## config.mk

```make
export PLATFORM = asap7
export DESIGN_NAME = grid_sampler
export DESIGN_NICKNAME = d
export VERILOG_FILES = /design/src/rtl/grid_sampler.sv
export SDC_FILE = /design/constraint.sdc
export NUM_CORES = 1
export LEC_CHECK = 0
export ABC_CLOCK_PERIOD_IN_PS = 1240
export BUFFER_PORTS_ARGS = -buffer_cell BUFx3_ASAP7_75t_R
export CAP_MARGIN = 20
export CORE_MARGIN = 1.5
export CORE_UTILIZATION = 50
export CORNER = TC
export CTS_CLUSTER_DIAMETER = 50
export CTS_CLUSTER_SIZE = 12
export DETAILED_ROUTE_END_ITERATION = 12
export PLACE_DENSITY = 0.68
export SYNTH_ARGS = -nofsm -noshare
export SYNTH_HDL_FRONTEND = slang
export SYNTH_SLANG_ARGS = --single-unit
```

## constraint.sdc

```tcl
# times in ps, capacitances in fF
create_clock -name CLOCK_50 -period 1240 [get_ports CLOCK_50]
set_input_delay 62 -clock CLOCK_50 [delete_from_list [all_inputs] [get_ports CLOCK_50]]
set_output_delay 62 -clock CLOCK_50 [all_outputs]
set_load 2 [all_outputs]
```

## src/rtl/grid_sampler.sv

```systemverilog
// grid_sampler: maps painted screen points inside the drawing box onto a 14x14
// binary bitmap, holds it, and streams it out one cell per valid/ready beat.
// Ports:
//   CLOCK_50   in   system clock, rising edge
//   resetn     in   asynchronous active-low reset
//   paint      in   pulse: set the cell under (px,py)
//   px, py     in   9-bit screen coordinate of the paint point
//   clear      in   pulse: zero the whole bitmap (wins over start/paint)
//   start      in   pulse: stream the bitmap out
//   out_ready  in   consumer accepts the current beat
//   out_valid  out  out_pixel/out_index/out_last are valid
//   out_pixel  out  cell value, row-major order
//   out_index  out  cell index row*COLS+col
//   out_last   out  high with out_valid on the final cell
//   busy       out  FSM is not idle
//   cell_count out  number of cells currently set
module grid_sampler #(
    parameter logic [8:0] XMIN   = 9'd89,
    parameter logic [8:0] YMIN   = 9'd33,
    parameter logic [8:0] CELL_W = 9'd10,
    parameter logic [8:0] CELL_H = 9'd14,
    parameter int         COLS   = 14,
    parameter int         ROWS   = 14
) (
    input  logic       CLOCK_50,
    input  logic       resetn,
    input  logic       paint,
    input  logic [8:0] px,
    input  logic [8:0] py,
    input  logic       clear,
    input  logic       start,
    input  logic       out_ready,
    output logic       out_valid,
    output logic       out_pixel,
    output logic [7:0] out_index,
    output logic       out_last,
    output logic       busy,
    output logic [7:0] cell_count
);
    localparam int         NCELL = COLS * ROWS;
    localparam logic [7:0] LAST  = 8'(NCELL - 1);
    localparam logic [8:0] XMAX  = XMIN + 9'(COLS) * CELL_W - 9'd1;
    localparam logic [8:0] YMAX  = YMIN + 9'(ROWS) * CELL_H - 9'd1;

    typedef enum logic [2:0] {IDLE, MAP, WRITE, CLEAR, STREAM} state_t;

    state_t     state, state_nx;
    logic       mem [NCELL];
    logic [7:0] ptr, idx, next_index;
    logic [8:0] rx, ry;
    logic [3:0] cx, cy;
    logic       in_box, map_done, beat;

    assign in_box     = px >= XMIN && px <= XMAX && py >= YMIN && py <= YMAX;
    assign map_done   = rx < CELL_W && ry < CELL_H;
    assign idx        = {4'd0, cy} * 8'(COLS) + {4'd0, cx};
    assign next_index = out_index + 8'd1;
    assign beat       = out_valid && out_ready;
    assign busy       = state != IDLE;

    always_ff @(posedge CLOCK_50 or negedge resetn)
        if (!resetn) state <= CLEAR;
        else         state <= state_nx;

    // clear pre-empts every state, including an in-progress sweep (which restarts)
    always_comb begin
        state_nx = state;
        case (state)
            IDLE:    state_nx = clear ? CLEAR : start ? STREAM : (paint && in_box) ? MAP : IDLE;
            MAP:     state_nx = clear ? CLEAR : map_done ? WRITE : MAP;
            WRITE:   state_nx = clear ? CLEAR : IDLE;
            CLEAR:   state_nx = (!clear && ptr == LAST) ? IDLE : CLEAR;
            STREAM:  state_nx = clear ? CLEAR : (beat && out_index == LAST) ? IDLE : STREAM;
            default: state_nx = IDLE;
        endcase
    end

    always_ff @(posedge CLOCK_50 or negedge resetn)
        if (!resetn) begin
            ptr        <= 8'd0;
            cell_count <= 8'd0;
            out_valid  <= 1'b0;
            out_last   <= 1'b0;
            out_index  <= 8'd0;
            out_pixel  <= 1'b0;
            rx         <= 9'd0;
            ry         <= 9'd0;
            cx         <= 4'd0;
            cy         <= 4'd0;
        end else if (clear) begin
            ptr        <= 8'd0;
            cell_count <= 8'd0;
            out_valid  <= 1'b0;
            out_last   <= 1'b0;
        end else begin
            case (state)
                CLEAR: ptr <= (ptr == LAST) ? 8'd0 : ptr + 8'd1;
                IDLE:
                    if (start) begin
                        out_valid <= 1'b1;
                        out_index <= 8'd0;
                        out_last  <= 1'b0;
                        out_pixel <= mem[0];
                    end else if (paint && in_box) begin
                        rx <= px - XMIN;
                        ry <= py - YMIN;
                        cx <= 4'd0;
                        cy <= 4'd0;
                    end
                // repeated subtraction replaces a divider; x and y run in parallel
                MAP: begin
                    if (rx >= CELL_W) begin
                        rx <= rx - CELL_W;
                        cx <= cx + 4'd1;
                    end
                    if (ry >= CELL_H) begin
                        ry <= ry - CELL_H;
                        cy <= cy + 4'd1;
                    end
                end
                WRITE:
                    if (!mem[idx] && cell_count != 8'(NCELL))
                        cell_count <= cell_count + 8'd1;
                // next cell is fetched on acceptance so the beat after is ready in one cycle
                STREAM:
                    if (beat) begin
                        if (out_index == LAST) begin
                            out_valid <= 1'b0;
                            out_last  <= 1'b0;
                        end else begin
                            out_index <= next_index;
                            out_pixel <= mem[next_index];
                            out_last  <= next_index == LAST;
                        end
                    end
                default: ;
            endcase
        end

    // bitmap storage is deliberately unreset; the CLEAR sweep zeroes it
    always_ff @(posedge CLOCK_50)
        if (state == CLEAR)
            mem[ptr] <= 1'b0;
        else if (state == WRITE && !clear)
            mem[idx] <= 1'b1;
endmodule

```

==> key figures, run 1 <==
Outcome
  • Run status: finished with violations
  • Failing checks: negative hold slack

Floorplanning
  • Die area: roughly 640 um2
  • Core ar.: slightly below 500 um2
  • Starting Density: about half
  • IO Pins: 44
  • Width of the chip: 25.39 um
  • Die height: ~25 um
  • # rows: between 80 and 90

Routing
  • Routed WL per cell: around 2.7 um
  • DRC viols: 0
  • M3 WL post-DR: 2.954 mm
  • 1st-pass router iterations: 4
  • M2 wire length: around 2.3 mm
  • Final ANT Viol Nets: 0
  • Iter 0 DRT Violations: between 400 and 500
  • M4 wire length: between 600 and 700 um
  • Vias: slightly below 20000
  • Final wirelength: between 6 and 7 mm
  • Vias/cell: 8.456

Power and ir drop
  • Leakage: 233.8 nW
  • VDD IR max: 0.002744 V
  • Power Dens Cells: between 6000 and 7000 nW/um2
  • Tot Pwr: between 1.5 and 2 mW

Global route
  • Grt ovf: 0
  • Largest net degree at the start of global routing: 205
  • Vias in the first global route: about 17000
  • First-pass GRT wire length: between 9 and 10 mm
  • Tot GR Track Use: a little over a tenth

Clock network
  • Clk sink count: between 200 and 300
  • Hold buffers post-CTS: 2
  • Post-CTS resize count: 0
  • Clock Tree Buf Depth: 3
  • Clk root buf: BUFx8
  • Later-pin clock latency in the skew report: about 95 ps
  • Clock transition at path regs: about 13 ps
  • Setup bufs post-CTS: 0
  • H-tree lvl count: 1
  • TritonCTS clock tree: done
  • CTS Buf Count: 24

Synth
  • Synth top area share: a little under a quarter
  • Mapped Area: 250.7 um2
  • Simple-Gate Fraction of Synth Area: roughly 33%
  • Flops & latches, synth: 250
  • Register area share after synthesis: between 30 and 40%
  • Synth Area per Inst: 0.1181 um2
  • Yosys cell types: 41
  • Compound-Gate Fraction of Synth Area: roughly a quarter
  • Gate count after technology mapping: around 2100
  • Area leader, netlist: DFFHQNx1
  • Adder-Cell Fraction of Synth Area: 0.2152%
  • Top cells by area, synth: DFFHQNx1 23%, OR3x1 11%, DFFASRHQNx1 8.2%
  • Yosys warnings: 1
  • Main combinational cell family by area after synthesis: simple AND/OR/NAND/NOR gates
  • Xor and xnor fraction of the mapped netlist area: 1.856%

Final layout
  • Share of cells above drive strength 1: between 30% and 40%
  • Most frequent cells in the layout: 301 x OR3x1, 222 x NAND2x1, 196 x DFFHQNx1
  • Nets: about 2100
  • P&R area growth vs syn: 3.909%
  • Most common cell after layout, fill and taps aside: OR3x1
  • Register area: 77.62 um2
  • Filler cells: about 2600
  • Area occupied by multi-input gates: between 150 and 200 um2
  • Antenna diode count: 0

Timing
  • Final Critical Period: roughly 720 ps
  • RSZ-0062 raised after global routing: false
  • Setup TNS: 0 ps
  • Worst rel slew slack: under 10%
  • Slew of the pin with the lowest slew margin: a little under 300 ps
  • Setup violators final: 0
  • Final Skew: ~11 ps
  • Final Hold Violating Endpoints: 1
  • Hold Slack: -1.046 ps
  • Max-slew violation count: 0
  • Fin crit share: around three fifths
  • Max Freq: 1382 MHz

Critical path
  • Type of the worst setup path: reg -> reg
  • CP bufs+invs: 2
  • WP data required: 1312 ps
  • Max FO, Critical Path: 42
  • Critical path's top delay family: simple AND/OR/NAND/NOR gates
  • Crit path DAT: ~800 ps
  • Crit path cell chain: XNOR2x2 > FAx1 > BUFx3 > INVx1 > AND2x2 > OA211x2 > OR5x1 > NAND3x1 > AOI221x1 > NOR3x1 > AO31x2 > AND3x2
  • Crit path max-delay cell type: DFFASRHQNx1
  • Critical Path Start Type: register
  • Crit path largest cell delay: 93 ps
  • CP endpoint kind: register

Min path
  • Hold Path Class: in -> async

Place
  • Port Buf Inserts: 43
  • Half-perimeter wire length after placement: 3.812 mm
  • Placer congestion estimate: roughly 0.60

Job
  • Max-cap violations: 0
cell families after synthesis:
logic type / after synthesis
AOI/OAI and AO/OA: 547
xor gates and xnor gates: 29
adders and majority gates: 3
buffers and inverters: 348
DFF: 250
other: 1
and+or+nand+nor: 944
synthesized netlist by cell type (all sizes together):
cell type / count
OR4: 17
AO32: 7
AO21: 58
INV: 166
AND4: 10
OR2: 24
OA21: 133
NOR3: 1
AOI221: 2
AO211: 3
OAI21: 114
AOI21: 19
MAJ: 1
NAND2: 222
BUF: 182
OR3: 301
AO222: 1
TIEHI: 1
AOI211: 7
AND3: 48
XNOR2: 24
XOR2: 5
OAI22: 10
DFFASRHQN: 54
AO31: 6
OA33: 8
OR5: 9
OA211: 162
AOI22: 4
FA: 2
NOR2: 128
NAND3: 3
AND2: 178
AO33: 7
OA31: 6
AND5: 3
DFFHQN: 196
sequential cells by signal, summed over array words and instances, names as in the netlist:
signal,count
cy,4
out_index,8
ry,8
out_pixel,1
mem,196
out_last,1
state,3
cell_count,8
out_valid,1
rx,8
ptr,8
cx,4
metrics by stage:
stage | std cells | setup slack (ps) | cell area, um2 | utilization, %
after floorplan | 2175 | 707.8 | 253.0 | -
after global placement | 2234 | 550.2 | 251.2 | 50.74
after detailed placement | 2234 | 534.6 | 251.2 | 50.74
after CTS | 2270 | 529.9 | 259.6 | 52.44
after global routing | 2272 | 504.7 | 260.5 | 52.62
final | 2272 | 516.3 | 260.5 | 52.62
worst paths after layout:
path	start	endpoint	slack (ps)	cells past startpoint
min in group CLOCK_50	py[2]	ry[2]$_DFFE_PN0P_	11	4
hold reg to reg	ry[3]$_DFFE_PN0P_	ry[3]$_DFFE_PN0P_	57	1
setup / recovery	cy[0]$_DFFE_PN0P_	cell_count[7]$_DFFE_PN0P_	516	12
setup reg to reg	cy[0]$_DFFE_PN0P_	cell_count[7]$_DFFE_PN0P_	516	12
max in group asynchronous	resetn	state[0]$_DFF_PN1_	1140	2
hold / removal	resetn	ry[5]$_DFFE_PN0P_	-1	2
where the power goes:
group          leakage [nW]  total (mW)  internal, mW  switching [mW]
Combinational           170        1.07         0.471           0.603
Sequential             51.1       0.345         0.303          0.0415
Clock                  12.7       0.231         0.137          0.0948
final cells by class:
cell class	instances	area share, %
tie cells	54	0.9069
repair buffers	81	3.068
clock buffers	34	3.180
flip-flops and latches	250	29.80
multi-input cells	1523	58.41
well taps	164	1.836
inverters	166	2.793
routing by layer:
| metal | GRT usage [%] | vias to the layer above | part of all wire (%) |
|---|---|---|---|
| M7 | 0 | - | 0 |
| M1 | - | 7176 | - |
| M5 | 2.115 | 4 | 2.9 |
| M6 | 0 | 0 | 0 |
| M4 | 2.010 | 123 | 11 |
| M3 | 22.32 | 1231 | 48 |
| M2 | 26.73 | 10680 | 37 |
(Power assumes the default switching activity.)
==> run 2, diff against run 1 <==
Settings changed: ABC_CLOCK_PERIOD_IN_PS 1240 to 600, PLACE_DENSITY 0.68 to 0.71.
Clock period 1240 ps to 600 ps, I/O delays scaled along.
==> key figures, run 2 (synthesized netlist as in run 1, its figures left out) <==
Clock network
  • Clock transition at path regs: 14 ps (about the same)
  • CTS Buf Count: 24 (unchanged)
  • Clk sink count: 250 (unchanged)
  • Later-pin clock latency in the skew report: 95 ps (about the same)
  • Clock Tree Buf Depth: 3 (unchanged)
  • H-tree lvl count: 1 (unchanged)
  • TritonCTS clock tree: done
  • Clk root buf: BUFx8

Floorplanning
  • IO Pins: 44 (unchanged)
  • Core ar.: 495.0 um2 (unchanged)
  • Starting Density: 50.64% (unchanged)
  • Die height: 25.39 um (unchanged)
  • Width of the chip: 25.39 um (unchanged)
  • Die area: 644.7 um2 (unchanged)
  • # rows: 82 (unchanged)

Critical path
  • Crit path cell chain: XNOR2x2 > FAx1 > BUFx6f > BUFx3 > NAND2x1 > OA31x2 > OA211x2 > AO211x2 > AOI221x1 > OR3x1 > OR5x1 > AND3x2
  • Max FO, Critical Path: 32 (-24%)
  • Critical Path Start Type: register
  • CP endpoint kind: register
  • WP data required: 684 ps (-628 ps)
  • Reg-to-Reg End: cell_count[7]$_DFFE_PN0P_
  • Crit path largest cell delay: 83 ps (-11 ps)
  • Crit path DAT: 670 ps (-126 ps)
  • Crit path max-delay cell type: DFFASRHQNx1
  • Worst flop-to-flop path startpoint: cy[0]$_DFFE_PN0P_
  • Worst r2r path cells: 12 (unchanged)
  • Worst R2R Setup Slack: 14 ps (-502 ps)
  • Type of the worst setup path: reg -> reg

Global route
  • Tot GR Track Use: 11.25% (+0.29 points)
  • Largest net degree at the start of global routing: 98 (-52%)
  • Grt ovf: 0 (unchanged)
  • Vias in the first global route: 16880 (+1.6%)
  • First-pass GRT wire length: 9.338 mm (+2.8%)

Timing
  • Slew of the pin with the lowest slew margin: 323.5 ps (+31.35 ps)
  • Fin crit share: 97.62% (+39 points)
  • Max Freq: 1707 MHz (+24%)
  • Final Hold Violating Endpoints: 0 (-1)
  • Final Skew: 10.22 ps (-0.3892 ps)
  • Worst rel slew slack: -1.087% (-9.8 points)
  • Max-slew violation count: 16 (+16)
  • Setup violators final: 0 (unchanged)
  • Setup TNS: 0 ps (unchanged)
  • RSZ-0062 raised after global routing: false
  • Final Critical Period: 585.7 ps (-138.0 ps)

Routing
  • Iter 0 DRT Violations: 451 (+5.4%)
  • Final wirelength: 6.159 mm (+0.82%)
  • Vias: 19470 (+1.3%)
  • DRC viols: 0 (unchanged)
  • Routed WL per cell: 2.642 um (-1.7%)
  • Vias/cell: 8.353 (-1.2%)
  • 1st-pass router iterations: 4 (unchanged)
  • Final ANT Viol Nets: 0 (unchanged)

Min path
  • Sink of the worst hold path: ry[4]$_DFFE_PN0P_
  • HP Start: py[0]
  • Worst Hold Depth: 4
  • Hold Path Class: in -> reg

Final layout
  • P&R area growth vs syn: 6.084%
  • Most common cell after layout, fill and taps aside: OR3x1
  • Antenna diode count: 0 (unchanged)
  • Share of cells above drive strength 1: 33.92% (+1.9 points)
  • Reg with most FFs: mem
  • Most frequent cells in the layout: 301 x OR3x1, 222 x NAND2x1, 196 x DFFHQNx1
  • Final cell count without fillers: 2331 (+2.6%)
  • Nets: 2185 (+2.8%)
  • Max FFs per register: 196 (unchanged)

Job
  • Max-cap violations: 0 (unchanged)

Power and ir drop
  • Leakage: 242.2 nW (+3.6%)
  • Power Dens Cells: 12980 nW/um2 (+100%)
  • VDD IR max: 0.005533 V (+100%)

Outcome
  • Failing checks: max-slew violations
  • Run status: finished with violations

Place
  • Half-perimeter wire length after placement: 4.132 mm (+8.4%)
  • Placed insts: 2264 (+1.3%)
  • Port Buf Inserts: 43 (unchanged)
  • Placer congestion estimate: 0.6054 (+0.53%)
## run 2: worst max-delay path: cells and delay by family (launching register included)
kind	cells	cell delay, ps
AOI/OAI and AO/OA	4	130
xor gates and xnor gates	1	49
DFF	1	83
buffers and inverters	2	84
adders and majority gates	1	60
and+or+nand+nor	4	153
## run 2: power by group
part	leakage (nW)	switching [mW]	total (mW)	internal (mW)
combinational	178	1.25	2.26	1.01
sequential	51.1	0.0886	0.715	0.626
clock	12.7	0.193	0.475	0.282
total	242	1.53	3.45	1.92
## run 2: worst max path at each step
stage / from / endpoint / slack, ps
CTS: cy[0]$_DFFE_PN0P_ / cell_count[7]$_DFFE_PN0P_ / 17
finish: cy[0]$_DFFE_PN0P_ / cell_count[7]$_DFFE_PN0P_ / 14
global route: cy[0]$_DFFE_PN0P_ / cell_count[7]$_DFFE_PN0P_ / 0.3
global placement: cy[1]$_DFFE_PN0P_ / cell_count[7]$_DFFE_PN0P_ / 26
floorplan: cy[0]$_DFFE_PN0P_ / cell_count[7]$_DFFE_PN0P_ / 68
detailed placement: cy[1]$_DFFE_PN0P_ / cell_count[7]$_DFFE_PN0P_ / 16
## run 2: repair_timing
action	in CTS	in global routing
hold buffers	29	1
hold endpoints to repair	71	1
gates resized for setup	0	2
endpoints found under the setup margin	0	6
setup buffers	0	3
## run 2: layer usage
metal | global-route usage, % | wire length [um] | part of all wire (%)
M2 | 27.38 | 2274 | 37
M3 | 22.81 | 2981 | 48
M4 | 2.603 | 749 | 12
M5 | 1.829 | 153 | 2.5
M6 | 0 | 0 | 0
M7 | 0 | 0 | 0
## run 2: layout make-up
type                            instances  area, um2
Tap cell                              164      4.782
Inverter                              166      7.261
Sequential cell                       250      77.62
Tie cell                               54      2.362
Timing Repair Buffer                  140      13.27
Clock buffer                           34      8.281
Multi-Input combinational cell       1523      152.3
Fill cell                            2597      229.1
## run 2: metrics by stage
step           area [um2]  hold WS [ps]  power (mW)  setup slack [ps]  util [%]
2_1_floorplan       253.0         3.332       2.623             67.84         -
3_3_place_gp        255.0         55.63       2.929             26.34     51.52
3_5_place_dp        255.0         55.83       2.941             16.32     51.52
4_1_cts             265.4        0.5531       3.416             16.80     53.62
5_1_grt             265.9        0.5538       3.547            0.2922     53.72
6_report            265.9         2.663       3.452             14.29     53.72
